[src/rtl/wide_pio_commit.sv]
// wide_pio_commit
//   Avalon-MM slave that drives a wide parallel output from the HPS bus.
//   Software fills DATA_W-bit shadow words, then commits the whole shadow to
//   out_data in a single cycle so downstream logic never sees a half-updated
//   vector.
//
//   Address map (N = NUM_WORDS):
//     0 .. N-1     SHADOW[k]  R/W, byte enables honoured
//     N .. 2N-1    LIVE[k]    RO, word k of out_data
//     2N           CTRL       W: bit0 COMMIT, bit1 AUTO, bit2 CLEAR (reads 0)
//     2N+1         STATUS     RO: {out_hold, auto, pending}
//     2N+2         COUNT      RO: number of completed transfers (wraps)
//
//   Ports:
//     clk_clk, reset_reset_n      clock, asynchronous active-low reset
//     address/write/writedata/byteenable/read   Avalon-MM slave, no waitrequest
//     readdata/readdatavalid      read response, fixed latency of one cycle
//     out_hold                    downstream back-pressure on commits
//     out_data                    committed wide output
//     out_update                  one-cycle pulse in the cycle out_data changes
//
//   Handshake: a commit request is "valid" from the request edge until it is
//   transferred; out_hold=0 acts as "ready". The transfer happens on the first
//   edge where the request is pending and out_hold is low. Requests arriving
//   while one is already pending (including on the transfer edge) merge into it.
module wide_pio_commit #(
  parameter int                      DATA_W    = 32,
  parameter int                      OUT_W     = 256,
  parameter int                      ADDR_W    = 5,
  parameter logic [OUT_W-1:0]        RESET_VAL = '0
) (
  input  logic                  clk_clk,
  input  logic                  reset_reset_n,
  input  logic [ADDR_W-1:0]     address,
  input  logic                  write,
  input  logic [DATA_W-1:0]     writedata,
  input  logic [DATA_W/8-1:0]   byteenable,
  input  logic                  read,
  output logic [DATA_W-1:0]     readdata,
  output logic                  readdatavalid,
  input  logic                  out_hold,
  output logic [OUT_W-1:0]      out_data,
  output logic                  out_update
);

  localparam int NUM_WORDS = OUT_W / DATA_W;
  localparam int BE_W      = DATA_W / 8;

  localparam logic [ADDR_W-1:0] A_CTRL   = ADDR_W'(2 * NUM_WORDS);
  localparam logic [ADDR_W-1:0] A_STATUS = ADDR_W'(2 * NUM_WORDS + 1);
  localparam logic [ADDR_W-1:0] A_COUNT  = ADDR_W'(2 * NUM_WORDS + 2);
  localparam logic [ADDR_W-1:0] A_LAST   = ADDR_W'(NUM_WORDS - 1);

  typedef enum logic {
    S_IDLE    = 1'b0,
    S_PENDING = 1'b1
  } state_t;

  state_t             state, state_nx;
  logic [OUT_W-1:0]   shadow;
  logic               auto_mode;
  logic [31:0]        count;
  logic               pending;
  logic               ctrl_wr;
  logic               last_wr;
  logic               commit_req;
  logic               fire;
  logic [DATA_W-1:0]  rd_word;

  assign pending    = (state == S_PENDING);
  assign ctrl_wr    = write && (address == A_CTRL) && byteenable[0];
  assign last_wr    = write && (address == A_LAST);
  // auto_mode is the registered value, so the CTRL write that sets AUTO does
  // not itself trigger from a later-in-time shadow write on the same edge.
  assign commit_req = (ctrl_wr && writedata[0]) || (auto_mode && last_wr);

  // Commit FSM: next state and transfer strobe.
  always_comb begin
    state_nx = state;
    fire     = 1'b0;
    case (state)
      S_IDLE: begin
        if (commit_req) state_nx = S_PENDING;
      end
      S_PENDING: begin
        // A request on this same edge is absorbed by the transfer below.
        if (!out_hold) begin
          fire     = 1'b1;
          state_nx = S_IDLE;
        end
      end
      default: state_nx = S_IDLE;
    endcase
  end

  always_ff @(posedge clk_clk or negedge reset_reset_n) begin
    if (!reset_reset_n) begin
      state      <= S_IDLE;
      out_data   <= RESET_VAL;
      out_update <= 1'b0;
      count      <= '0;
      auto_mode  <= 1'b0;
    end else begin
      state      <= state_nx;
      out_update <= fire;
      // shadow here is the value held before this edge, so writes landing on
      // the transfer edge are left for the next commit.
      if (fire) begin
        out_data <= shadow;
        count    <= count + 32'd1;
      end
      if (ctrl_wr) auto_mode <= writedata[1];
    end
  end

  // Shadow words: CLEAR wins (it shares the CTRL address, so it can never
  // coincide with a shadow write anyway).
  always_ff @(posedge clk_clk or negedge reset_reset_n) begin
    if (!reset_reset_n) begin
      shadow <= RESET_VAL;
    end else if (ctrl_wr && writedata[2]) begin
      shadow <= '0;
    end else begin
      for (int k = 0; k < NUM_WORDS; k++) begin
        for (int b = 0; b < BE_W; b++) begin
          if (write && (address == ADDR_W'(k)) && byteenable[b]) begin
            shadow[k*DATA_W + b*8 +: 8] <= writedata[b*8 +: 8];
          end
        end
      end
    end
  end

  // Read mux built from pre-edge values, so a same-cycle write is not visible.
  always_comb begin
    rd_word = '0;
    for (int k = 0; k < NUM_WORDS; k++) begin
      if (address == ADDR_W'(k))             rd_word = shadow[k*DATA_W +: DATA_W];
      if (address == ADDR_W'(NUM_WORDS + k)) rd_word = out_data[k*DATA_W +: DATA_W];
    end
    if (address == A_STATUS) rd_word = DATA_W'({out_hold, auto_mode, pending});
    if (address == A_COUNT)  rd_word = DATA_W'(count);
  end

  always_ff @(posedge clk_clk or negedge reset_reset_n) begin
    if (!reset_reset_n) begin
      readdata      <= '0;
      readdatavalid <= 1'b0;
    end else begin
      readdatavalid <= read;
      readdata      <= read ? rd_word : '0;
    end
  end

endmodule

[config.mk]
export PLATFORM = ihp-sg13g2
export DESIGN_NAME = wide_pio_commit
export DESIGN_NICKNAME = d
export VERILOG_FILES = /design/src/rtl/wide_pio_commit.sv
export SDC_FILE = /design/constraint.sdc
export NUM_CORES = 1
export LEC_CHECK = 0
export BUFFER_PORTS_ARGS = -buffer_cell sg13g2_buf_1
export CAP_MARGIN = 20
export CORE_MARGIN = 22
export CORE_UTILIZATION = 30
export DETAILED_ROUTE_END_ITERATION = 10
export SLEW_MARGIN = 40
export SYNTH_ARGS = -nofsm -noshare
export SYNTH_HDL_FRONTEND = slang
export SYNTH_SLANG_ARGS = --single-unit
[constraint.sdc]
create_clock -name clk_clk -period 1.6 [get_ports clk_clk]
set_clock_uncertainty 0.05 [all_clocks]
set_input_delay 0.24 -clock clk_clk [delete_from_list [all_inputs] [get_ports clk_clk]]
set_output_delay 0.24 -clock clk_clk [all_outputs]
set_load 0.02 [all_outputs]
==> metrics.log, run 1 <==
INFO  metric outcome = finished with violations
INFO  metric violations = fanout limit
INFO  metric cts_root_buf = sg13g2_buf_16
INFO  metric worst_setup_hold_path_clk_slew = 0.03 ns
INFO  metric initial_core_utilization = 0.3013
INFO  metric boundaryPins = 336
INFO  metric finalPower = approximately 45000 uW
INFO  metric synth_largest_area_cell = sg13g2_dfrbpq_1
INFO  metric tightest_slew = 0.4887 ns
INFO  metric fanout_violations = 1
INFO  metric final.period_utilization = 0.9503
INFO  metric critical_path.slowest_cell = sg13g2_dfrbpq_1
INFO  metric dr_wl_metal3 = roughly 75000 um
INFO  metric crit_start_category = flop
INFO  metric netlist_area = 48560 sq um
INFO  metric route.detailed.vias_per_inst = 7.082
INFO  metric multi_input_comb_area = 17680 sq um
INFO  metric crit_fanout = 8
INFO  metric synth_seq_cells = 580
INFO  metric synth_comb_area_leader = simple AND/OR/NAND/NOR gates
INFO  metric power.leakage = 6.746 uW
INFO  metric synthesis.nets = around 2600
INFO  metric wirelength_metal2 = 74910 um
INFO  metric chipHeight = 446.3 um
INFO  metric power_switching_share = 0.2222
INFO  metric fill_cells = around 9900
INFO  metric power_switching = 10010 uW
INFO  metric synthCells = 2555
INFO  metric first_global_vias = 23280
INFO  metric clock_network_fraction_of_design_power = 0.296
INFO  metric grt.total_usage = 0.1025
INFO  metric synth.top_cells.by_area = sg13g2_dfrbpq_1 59%, sg13g2_mux2_1 11%, sg13g2_nand2_1 8.7%
INFO  metric timing.setup.critical_path_class = flop to flop
INFO  metric drtPass1Iterations = 6
INFO  metric floorplan.die.width = 446.3 um
INFO  metric htree_num_levels = 4
INFO  metric synth_area_per_cell = 19.01 sq um
INFO  metric crit_required = 1.77 ns
INFO  metric rsz0062_at_grt = no
INFO  metric cell_internal_pwr = 35030 uW
INFO  metric cp_common_cell = sg13g2_buf_1
INFO  metric drt-wirelength-per-cell = a little under 50 um
INFO  metric p_per_area = 750.5 nW/um^2
INFO  metric dpl_hpwl = 129200 um
INFO  metric worst-path-buf-inv = 5
INFO  metric synth_xor_area_frac = 0.009567
INFO  metric netlist-cell-type-count = 30
INFO  metric core = 161200 sq um
INFO  metric setup-violations-final = 0
INFO  metric timing.critical_path.depth = 7
INFO  metric final_net_count = around 3300
INFO  metric first_iter_violations = 1913
INFO  metric antenna_cells = 0
INFO  metric timing.hold.worst.class = input port to flop
INFO  metric number_of_antenna_violations_at_the_first_check_in_global_routing = 4
INFO  metric hold_depth = 3
INFO  metric layout.cell_area.non_filler = around 60000 sq um
INFO  metric worstSetupEndpointType = flop
INFO  metric syn2layout_area_growth = 23.59%
INFO  metric floorplan.rows = 106
INFO  metric crit_chain = nand2b_2 > inv_2 > buf_1 > buf_4 > buf_1 > buf_1 > mux2_1
INFO  metric synth.area.mux_share = 0.1118
INFO  metric pwr-share-comb = 0.135
INFO  metric grt_max_degree = 17
INFO  metric finalHoldViolations = 0
INFO  metric drc_errors = 0
INFO  metric max-vdd-ir-drop = roughly 17 mV
INFO  metric layout.area.seq = 28410 sq um
INFO  metric global_route_wire_length_before_repair = 219000 um
INFO  metric n_tap_cell = 0
INFO  metric antenna_violating_nets_post_route = 0
INFO  metric io_buffer_count = roughly 340
INFO  metric metal4_wirelength = between 10000 and 15000 um
INFO  metric reg2reg_depth = 7
INFO  metric placement.cell_area = 55500 sq um
INFO  metric drive_above_1_share = 0.1139
INFO  metric proportion_of_power_drawn_by_flip_flops_and_latches = 0.569
INFO  metric gr_overflow_total = 0
INFO  metric final-max-slew-violation-count = 0
INFO  metric detailroute.via_count = 23380
INFO  metric synth_compound_gate_area_share = 0.1098
INFO  metric fp.dieArea = 199200 sq um
INFO  metric clockBufferDepth = 3
INFO  metric totalWireLength = 160800 um
INFO  metric worst_skew_pair.late_latency = 0.35 ns
INFO  metric count_of_max_cap_constraint_violations = 0
INFO  metric worstPathArrival = 1.69 ns
INFO  metric numClockSinks = 580
INFO  metric synth_sequential_area_ratio = 0.5852
INFO  metric critical_path.top_delay_family = buffers and inverters
INFO  metric synth_simple_gate_area_frac = 0.1328
INFO  metric clock_buffers_created_by_tritoncts = 90
INFO  metric post-synth-top-area-fraction = 0.5852
INFO  metric tritoncts_clock_tree = built
INFO  metric place.gp.congestion = about 0.53
INFO  metric synth_warnings = 1
INFO  metric period_minus_slack = between 1.5 and 2 ns
INFO  metric critPathMaxStageDelay = 0.23 ns
INFO  metric achievable-frequency = 0.6577 GHz
INFO  metric max-slew-margin-rel = 0.8051
-- per-layer routing --
metal | vias to the layer above | global-route usage | part of all wire
Metal4 | 69 | 0.005843 | 0.063
Metal5 | - | 0.0002394 | 0.0035
Metal1 | 10850 | - | -
Metal2 | 11310 | 0.2372 | 0.47
Metal3 | 1153 | 0.1731 | 0.47
-- tightest hold or removal path, delay by kind of cell --
kind                   cells  cell delay (ns)
buffers and inverters      1             0.12
AND/OR/NAND/NOR            1             0.06
AO/OA/AOI/OAI              1             0.05
-- cells in the mapped netlist --
cell / n
sg13g2_inv_1: 25
sg13g2_xnor2_1: 24
sg13g2_buf_1: 137
sg13g2_nor3_1: 23
sg13g2_and4_1: 28
sg13g2_or2_1: 3
sg13g2_nor3_2: 2
sg13g2_a21oi_1: 273
sg13g2_nand2b_1: 9
sg13g2_a22oi_1: 243
sg13g2_nor4_1: 4
sg13g2_xor2_1: 8
sg13g2_mux2_1: 297
sg13g2_dfrbpq_1: 580
sg13g2_nand3b_1: 2
sg13g2_nor2_1: 62
sg13g2_and2_1: 22
sg13g2_and3_1: 4
sg13g2_o21ai_1: 19
sg13g2_buf_4: 11
sg13g2_buf_2: 119
sg13g2_buf_8: 4
sg13g2_nand3_1: 18
sg13g2_nor2b_1: 7
sg13g2_mux4_1: 1
sg13g2_nor2_2: 2
sg13g2_nand2_1: 584
sg13g2_nand4_1: 40
sg13g2_a221oi_1: 3
sg13g2_inv_2: 1
-- power by group through the flow --
stage                     Clock (uW)  Sequential [uW]  Combinational, uW
after floorplan                    0            26000               2330
after global placement             0            25700               6150
after detailed placement           0            25800               6210
after CTS                      13300            25600               6240
after global routing           13800            25900               6610
final                          13300            25600               6080
-- flip-flops by register name (all words and copies together), names as in the netlist --
| name | count |
|---|---|
| auto_mode | 1 |
| count | 32 |
| out_data | 256 |
| out_update | 1 |
| pending | 1 |
| readdata | 32 |
| readdatavalid | 1 |
| shadow | 256 |
-- path summary, 6_finish.rpt --
path,start,slack [ns],to
max,pending,0.08,out_data[99]
min,writedata[30],0.11,shadow[94]
max reg2reg,pending,0.08,out_data[99]
min reg2reg,count[26],0.25,count[26]
max in group asynchronous,reset_reset_n,0.74,out_data[191]
min in group asynchronous,reset_reset_n,0.27,out_data[87]
-- through the flow --
step,instances,worst slack (ns),hold slack [ns],setup TNS [ns],util
after floorplan,2555,0.1341,0.2069,0,-
after global placement,3192,-0.1932,0.2438,-12.02,0.3444
after detailed placement,3192,-0.2181,0.2469,-15.16,0.3444
after CTS,3291,0.02636,0.01239,0,0.3718
after global routing,3301,0.03773,0.005362,0,0.3724
final,3301,0.07951,0.1085,0,0.3724
-- repair_timing --
item,in CTS,in global routing
setup buffers,0,9
gates resized for setup,0,2
hold endpoints to repair,1,1
hold buffers,1,1
setup endpoints to repair,0,35
-- cell families (layout without fill, tap and decap cells) --
| group | Yosys count | in the layout |
|---|---|---|
| buffers and inverters | 297 | 1043 |
| AOI/OAI and AO/OA | 538 | 538 |
| DFF | 580 | 580 |
| xor gates and xnor gates | 32 | 32 |
| muxes | 298 | 298 |
| and+or+nand+nor | 810 | 810 |
-- cell type report --
class / count / area share
Inverter: 26 / 0.002388
Sequential cell: 580 / 0.4734
Multi-Input combinational cell: 1678 / 0.2946
Timing Repair Buffer: 919 / 0.1561
Clock inverter: 1 / 0.0001814
Clock buffer: 97 / 0.07331
-- cells in the final DEF (no fill, tap or decap), types with 67 or more instances in the layout --
master / n
sg13g2_a21oi_1: 273
sg13g2_a22oi_1: 243
sg13g2_buf_1: 645
sg13g2_buf_16: 102
sg13g2_buf_2: 87
sg13g2_buf_4: 67
sg13g2_buf_8: 113
sg13g2_dfrbpq_1: 580
sg13g2_mux2_1: 297
sg13g2_nand2_1: 584
Power figures use the tool's default switching activity.
==> inputs of run 2 (changes only) <==
--- a/config.mk
+++ b/config.mk
@@ -7,10 +7,11 @@
 export LEC_CHECK = 0
 export BUFFER_PORTS_ARGS = -buffer_cell sg13g2_buf_1
 export CAP_MARGIN = 20
+export CORE_ASPECT_RATIO = 1.2
 export CORE_MARGIN = 22
 export CORE_UTILIZATION = 30
 export DETAILED_ROUTE_END_ITERATION = 10
-export SLEW_MARGIN = 40
+export SLEW_MARGIN = 30
 export SYNTH_ARGS = -nofsm -noshare
 export SYNTH_HDL_FRONTEND = slang
 export SYNTH_SLANG_ARGS = --single-unit
==> run 2 against run 1 <==
  * Combinational power barely moved
  * Utilization rose by 0.054 points
  * Maximum frequency barely moved
  * Non-clock buffer count fell by 22
  * Global-route usage fell by 0.052 points
  * The run still ends with fanout limit unresolved
  * Cell count fell by 0.67%
  * Highest routed layer unchanged
==> metrics.log, run 2 (same netlist as run 1, synthesis figures left out) <==
INFO  metric htree_num_levels = 4
INFO  metric detailroute.via_count = around 24000
INFO  metric power_switching_share = 0.2206
INFO  metric place.gp.congestion = 0.5355
INFO  metric floorplan.die.width = 411.3 um
INFO  metric syn2layout_area_growth = 23.65%
INFO  metric metal4_wirelength = 13200 um
INFO  metric timing.setup.critical_path_class = flop to flop
INFO  metric place_ws = -0.4051 ns
INFO  metric dpl_hpwl = 128900 um
INFO  metric violations = fanout limit
INFO  metric finalHoldViolations = 0
INFO  metric drt-wirelength-per-cell = 49.08 um
INFO  metric reg2reg_to = out_data[148]
INFO  metric startpoint = pending
INFO  metric final_net_count = 3319
INFO  metric p_per_area = 748.4 nW/um^2
INFO  metric max-slew-margin-rel = 0.7974
INFO  metric worst-r2r-setup-slack = 0.08 ns
INFO  metric tightest_slew = between 0.5 and 0.6 ns
INFO  metric crit_start_category = flop
INFO  metric floorplan.rows = between 100 and 150
INFO  metric dr_wl_metal3 = 70370 um
INFO  metric reg2reg_depth = 7
INFO  metric clock_buffers_created_by_tritoncts = 90
INFO  metric power.leakage = 6.735 uW
INFO  metric tritoncts_clock_tree = built
INFO  metric totalWireLength = between 150000 and 200000 um
INFO  metric outcome = finished with violations
INFO  metric layout_commonest_cell = sg13g2_buf_1
INFO  metric drc_errors = 0
INFO  metric n_tap_cell = 0
INFO  metric grt_max_degree = 17
INFO  metric timing.hold.worst.class = input port to flop
INFO  metric worstPathArrival = 1.68 ns
INFO  metric first_iter_violations = around 1900
INFO  metric final-max-slew-violation-count = 0
INFO  metric fanout_violations = 1
INFO  metric global_route_wire_length_before_repair = between 200000 and 250000 um
INFO  metric max-vdd-ir-drop = 22.55 mV
INFO  metric crit_required = approximately 1.8 ns
INFO  metric numClockSinks = 580
INFO  metric fill_cells = a little under 10000
INFO  metric cell_internal_pwr = 35020 uW
INFO  metric power_switching = between 9000 and 10000 uW
INFO  metric route.detailed.vias_per_inst = 7.261
INFO  metric proportion_of_power_drawn_by_flip_flops_and_latches = 0.569
INFO  metric clockBufferDepth = 3
INFO  metric fp.dieArea = 199400 sq um
INFO  metric clock_network_fraction_of_design_power = 0.296
INFO  metric chipHeight = 484.7 um
INFO  metric setup-violations-final = 0
INFO  metric gr_overflow_total = 0
INFO  metric worst_setup_hold_path_clk_slew = 0.03 ns
INFO  metric rr_startpoint = pending
INFO  metric final.period_utilization = 0.9501
INFO  metric layout_top_registers = out_data (256), shadow (256)
INFO  metric worst_skew_pair.late_latency = 0.34 ns
INFO  metric timing.final.ws_setup = 0.07984 ns
INFO  metric count_of_max_cap_constraint_violations = 0
INFO  metric core = 161000 sq um
INFO  metric worstSetupEndpointType = flop
INFO  metric rsz0062_at_grt = no
INFO  metric period_minus_slack = ~1.5 ns
INFO  metric drtPass1Iterations = 5
INFO  metric boundaryPins = 336
INFO  metric number_of_antenna_violations_at_the_first_check_in_global_routing = 4
INFO  metric drive_above_1_share = 0.1144
INFO  metric io_buffer_count = between 300 and 400
INFO  metric layout.cells.most_common_list = 624 x sg13g2_buf_1, 584 x sg13g2_nand2_1, 580 x sg13g2_dfrbpq_1
INFO  metric pwr-share-comb = 0.135
INFO  metric cts_root_buf = sg13g2_buf_16
INFO  metric crit_fanout = 7
INFO  metric grt.total_usage = 0.1020
INFO  metric achievable-frequency = roughly 0.66 GHz
INFO  metric finalPower = 44940 uW
INFO  metric antenna_cells = 0
INFO  metric first_global_vias = 23060
INFO  metric antenna_violating_nets_post_route = 0
INFO  metric destination_of_the_critical_timing_path = out_data[148]
INFO  metric wirelength_metal2 = about 77000 um
INFO  metric initial_core_utilization = 0.3016
[run 2: worst min path at each step]
stage                  start           to  slack (ns)  depth (start not counted)
3_5_place_dp        count[1]     count[1]        0.24                          1
5_1_grt        writedata[27]  shadow[123]        0.04                          3
6_report        writedata[1]    shadow[1]        0.11                          3
4_1_cts         writedata[0]   shadow[96]        0.05                          3
2_1_floorplan      count[31]    count[31]        0.21                          1
3_3_place_gp        count[1]     count[1]        0.23                          1
[run 2: worst max-delay path, cell delays in order (launching register included)]
cell and delay, ns:
sg13g2_dfrbpq_1 0.19, sg13g2_nand2b_1 0.07, sg13g2_buf_1 0.13, sg13g2_buf_2 0.17, sg13g2_buf_2 0.17, sg13g2_buf_1 0.21
sg13g2_buf_2 0.20, sg13g2_mux2_1 0.19
[run 2: timing repair]
item / in CTS / in global routing
resized for setup: 1 / 2
endpoints found under the setup margin: 16 / 13
pin swaps: 0 / 2
setup buffers: 0 / 3
endpoints found under the hold margin: 1 / 0
hold buffers: 1 / 0
[run 2: per-layer routing]
layer   vias to the layer above  share of wire   GRT usage
Metal5                        -         0.0015  0.00008460
Metal4                       29          0.082     0.01228
Metal3                     1223           0.44      0.1581
Metal2                    11720           0.48      0.2477
Metal1                    10840              -           -
[run 2: power by group through the flow]
stage	sequential [uW]	combinational (uW)	clock (uW)
6_report	25600	6070	13300
5_1_grt	25800	6600	13800
4_1_cts	25600	6210	13300
3_5_place_dp	25700	6180	0
3_3_place_gp	25700	6140	0
2_1_floorplan	26000	2330	0
[run 2: stage by stage]
step / utilization / cells / TNS (ns) / hold slack (ns) / area [sq um]
2_1_floorplan: - / 2555 / 0 / 0.2069 / 48560
3_3_place_gp: 0.3451 / 3174 / -14.89 / 0.2291 / 55570
3_5_place_dp: 0.3453 / 3177 / -52.76 / 0.2384 / 55590
4_1_cts: 0.3728 / 3276 / 0 / 0.05059 / 60020
5_1_grt: 0.3729 / 3279 / 0 / 0.04262 / 60050
6_report: 0.3729 / 3279 / 0 / 0.1128 / 60050
[run 2: final cells by class]
cell class / instances / area [sq um] / area share
clock buffer: 97 / 4400 / 0.07328
timing repair buffer: 897 / 9400 / 0.1566
multi-input combinational: 1678 / 17680 / 0.2944
sequential: 580 / 28410 / 0.4732
inverter: 26 / 143.3 / 0.002387
clock inverter: 1 / 10.89 / 0.0001813
==> inputs of run 3 (changes only) <==
--- a/config.mk
+++ b/config.mk
@@ -5,6 +5,7 @@
 export SDC_FILE = /design/constraint.sdc
 export NUM_CORES = 1
 export LEC_CHECK = 0
+export ABC_AREA = 1
 export BUFFER_PORTS_ARGS = -buffer_cell sg13g2_buf_1
 export CAP_MARGIN = 20
 export CORE_ASPECT_RATIO = 1.2
==> run 3 against run 2 <==
  * The run ends with fanout limit, setup timing unresolved
  * Register-to-register slack lost 0.25 ns
  * Combinational power rose by 39%
  * Sequential share of layout area grew 1.0 points
  * Sequential power increased by 11%
  * Critical path depth rose by 5
  * First-iteration DRC count down 11%
  * Synthesized area down 4.0%
  * Count of clock-buffer cells in the layout did not move
  * Utilization rose by 0.66 points
  * Die area down 3.6%
  * Via count shrank 5.5%
  * Non-clock buffer count rose by 33
==> metrics.log, run 3 <==
INFO  metric n_tap_cell = 0
INFO  metric achievable-frequency = 0.5640 GHz
INFO  metric worstSetupEndpointType = flop
INFO  metric synth_seq_cells = 580
INFO  metric place.gp.congestion = 0.5395
INFO  metric clock_buffers_created_by_tritoncts = 90
INFO  metric crit_fanout = 4
INFO  metric grt_max_degree = 17
INFO  metric crit_chain = nand2_2 > nor3_2 > nand4_1 > buf_2 > nor3_2 > nand4_1 > nor3_2 > nand4_1 > buf_2 > nor3_2 > nand3_1 > a21oi_1
INFO  metric timing.final.ws_setup = -0.1732 ns
INFO  metric p_per_area = 852.2 nW/um^2
INFO  metric final.period_utilization = 1.108
INFO  metric critical_path.slowest_cell = sg13g2_dfrbpq_2
INFO  metric syn2layout_area_growth = 26.06%
INFO  metric metal4_wirelength = 7035 um
INFO  metric worstPathArrival = about 1.9 ns
INFO  metric min_delay_worst_endpoint = shadow[68]
INFO  metric cp_common_cell = sg13g2_nor3_2
INFO  metric worst-r2r-setup-slack = -0.17 ns
INFO  metric tightest_slew = 0.3643 ns
INFO  metric timing.hold.worst.class = input port to flop
INFO  metric final_net_count = 3461
INFO  metric outcome = finished with violations
INFO  metric synth.top_cells.by_area = sg13g2_dfrbpq_1 61%, sg13g2_nand2_1 8.7%, sg13g2_o21ai_1 7.7%
INFO  metric antenna_cells = 0
INFO  metric post-synth-top-area-fraction = 0.6093
INFO  metric synth_largest_area_cell = sg13g2_dfrbpq_1
INFO  metric io_buffer_count = 335
INFO  metric wirelength_metal2 = 73080 um
INFO  metric gr_overflow_total = 0
INFO  metric cts_root_buf = sg13g2_buf_16
INFO  metric drc_errors = 0
INFO  metric synth_warnings = 1
INFO  metric final_core_utilization = 0.3795
INFO  metric synthesis.nets = approximately 2700
INFO  metric htree_num_levels = 4
INFO  metric synth.most_common_cell = sg13g2_dfrbpq_1
INFO  metric layout_top_registers = out_data (256), shadow (256)
INFO  metric fill_cells = 9627
INFO  metric violations = fanout limit, setup timing
INFO  metric reg2reg_to = count[29]
INFO  metric boundaryPins = 336
INFO  metric detailroute.via_count = 22510
INFO  metric worst_setup_hold_path_clk_slew = 0.02 ns
INFO  metric drt-wirelength-per-cell = 41.93 um
INFO  metric timing.setup.critical_path_class = flop to flop
INFO  metric clockBufferDepth = 3
INFO  metric finish.cell_count_without_fillers = 3421
INFO  metric tritoncts_clock_tree = built
INFO  metric fp.dieArea = 192200 sq um
INFO  metric netlist_area = 46640 sq um
INFO  metric layout.cells.most_common_list = 648 x sg13g2_buf_1, 578 x sg13g2_dfrbpq_1, 557 x sg13g2_nand2_1
INFO  metric crit_required = 1.76 ns
INFO  metric cts_hold_buffers = 0
INFO  metric synth_sequential_area_ratio = 0.6093
INFO  metric numClockSinks = 580
INFO  metric number_of_antenna_violations_at_the_first_check_in_global_routing = 1
INFO  metric hp-start = writedata[4]
INFO  metric critPathMaxStageDelay = 0.19 ns
INFO  metric global_route_wire_length_before_repair = slightly above 200000 um
INFO  metric first_iter_violations = 1701
INFO  metric post_place_cells = 3311
INFO  metric synthCells = 2604
INFO  metric grt.total_usage = 0.09570
INFO  metric first_global_vias = 22440
INFO  metric dpl_hpwl = 115900 um
INFO  metric rsz0062_at_grt = yes
INFO  metric antenna_violating_nets_post_route = 0
INFO  metric rr_startpoint = count[1]
INFO  metric layout_commonest_cell = sg13g2_buf_1
INFO  metric worst-path-buf-inv = 2
INFO  metric max-vdd-ir-drop = between 30 and 40 mV
INFO  metric synth_area_per_cell = 17.91 sq um
INFO  metric critical_path.top_delay_family = simple AND/OR/NAND/NOR gates
INFO  metric worst_skew_pair.late_latency = 0.35 ns
INFO  metric dr_wl_metal3 = 63290 um
INFO  metric drtPass1Iterations = 5
INFO  metric reg2reg_depth = 12
INFO  metric power.leakage = 6.410 uW
INFO  metric max-slew-margin-rel = 0.8547
INFO  metric netlist-cell-type-count = 29
INFO  metric fanout_violations = 1
INFO  metric count_of_max_cap_constraint_violations = 0
INFO  metric finalHoldViolations = 0
INFO  metric period_minus_slack = 1.773 ns
INFO  metric drive_above_1_share = 0.1166
INFO  metric core = 154900 sq um
INFO  metric final-max-slew-violation-count = 0
INFO  metric hold_depth = 3
INFO  metric totalWireLength = approximately 140000 um
INFO  metric chipHeight = 475.9 um
INFO  metric setup-violations-final = 6
INFO  metric synth_ff_type = sg13g2_dfrbpq_1
INFO  metric crit_start_category = flop
INFO  metric route.detailed.vias_per_inst = 6.578
INFO  metric floorplan.die.width = 403.9 um
INFO  metric setup_tns = -0.7391 ns
INFO  metric initial_core_utilization = 0.3010
INFO  metric floorplan.rows = 114
INFO  metric synthTopCellsByCount = 580 x sg13g2_dfrbpq_1, 559 x sg13g2_nand2_1, 395 x sg13g2_o21ai_1, 193 x sg13g2_inv_1, 170 x sg13g2_buf_1
## run 3: worst max path at each step
stage                        start         to  slack, ns  depth (start not counted)
after floorplan           out_hold  count[30]      -0.26                         14
after global placement    out_hold  count[30]      -0.38                         14
after detailed placement  out_hold  count[30]      -0.34                         14
after CTS                 count[1]  count[29]      -0.14                         12
after global routing      count[1]  count[29]      -0.30                         12
final                     count[1]  count[29]      -0.17                         12
## run 3: power by group
group	switching, uW	internal (uW)
clock	4470	8800
sequential	2540	25900
combinational	5270	3160
## run 3: cell type report
| type | count | area, sq um | area share |
|---|---|---|---|
| Multi-Input combinational cell | 1619 | 15550 | 0.2646 |
| Clock buffer | 97 | 4400 | 0.07484 |
| Timing Repair Buffer | 930 | 9351 | 0.1591 |
| Inverter | 194 | 1058 | 0.01799 |
| Sequential cell | 580 | 28420 | 0.4833 |
| Clock inverter | 1 | 10.89 | 0.0001852 |
## run 3: routing by layer
layer / track usage / share of wire / up-vias
Metal3: 0.1505 / 0.44 / 811
Metal1: - / - / 10920
Metal5: 0 / 0.00036 / -
Metal4: 0.003846 / 0.049 / 10
Metal2: 0.2373 / 0.51 / 10760
## run 3: worst reg2reg max path, stage by stage, from the launching register on
cell and delay [ns]:
sg13g2_dfrbpq_2 0.19, sg13g2_nand2_2 0.06, sg13g2_nor3_2 0.12, sg13g2_nand4_1 0.15, sg13g2_buf_2 0.12, sg13g2_nor3_2 0.09
sg13g2_nand4_1 0.16, sg13g2_nor3_2 0.11, sg13g2_nand4_1 0.12, sg13g2_buf_2 0.12, sg13g2_nor3_2 0.12, sg13g2_nand3_1 0.13
sg13g2_a21oi_1 0.11
## run 3: kinds of logic (layout without fill, tap and decap cells)
family	count (synthesis)	count (layout)	synth area share
AND/OR/NAND/NOR	868	868	0.1465
AO/OA/AOI/OAI	591	591	0.1253
flip-flops	580	580	0.6093
buffers and inverters	405	1222	0.05820
multiplexers	140	140	0.05447
XOR/XNOR	20	20	0.006225
## run 3: what timing repair did
action / CTS / global route
setup buffers: 26 / 1
pin swaps: 1 / 6
resized for setup: 11 / 15
cloned: 0 / 0
setup endpoints to repair: 25 / 67
## run 3: metrics by stage
step / total power, uW / area (sq um) / setup slack [ns] / hold WS [ns]
after floorplan: 32360 / 46830 / -0.2569 / 0.2104
after global placement: 36990 / 54220 / -0.3787 / 0.2234
after detailed placement: 37140 / 54220 / -0.3396 / 0.2264
after CTS: 50380 / 58860 / -0.1409 / 0.01660
after global routing: 51930 / 58790 / -0.2973 / 0.02037
final: 50100 / 58790 / -0.1732 / 0.09313
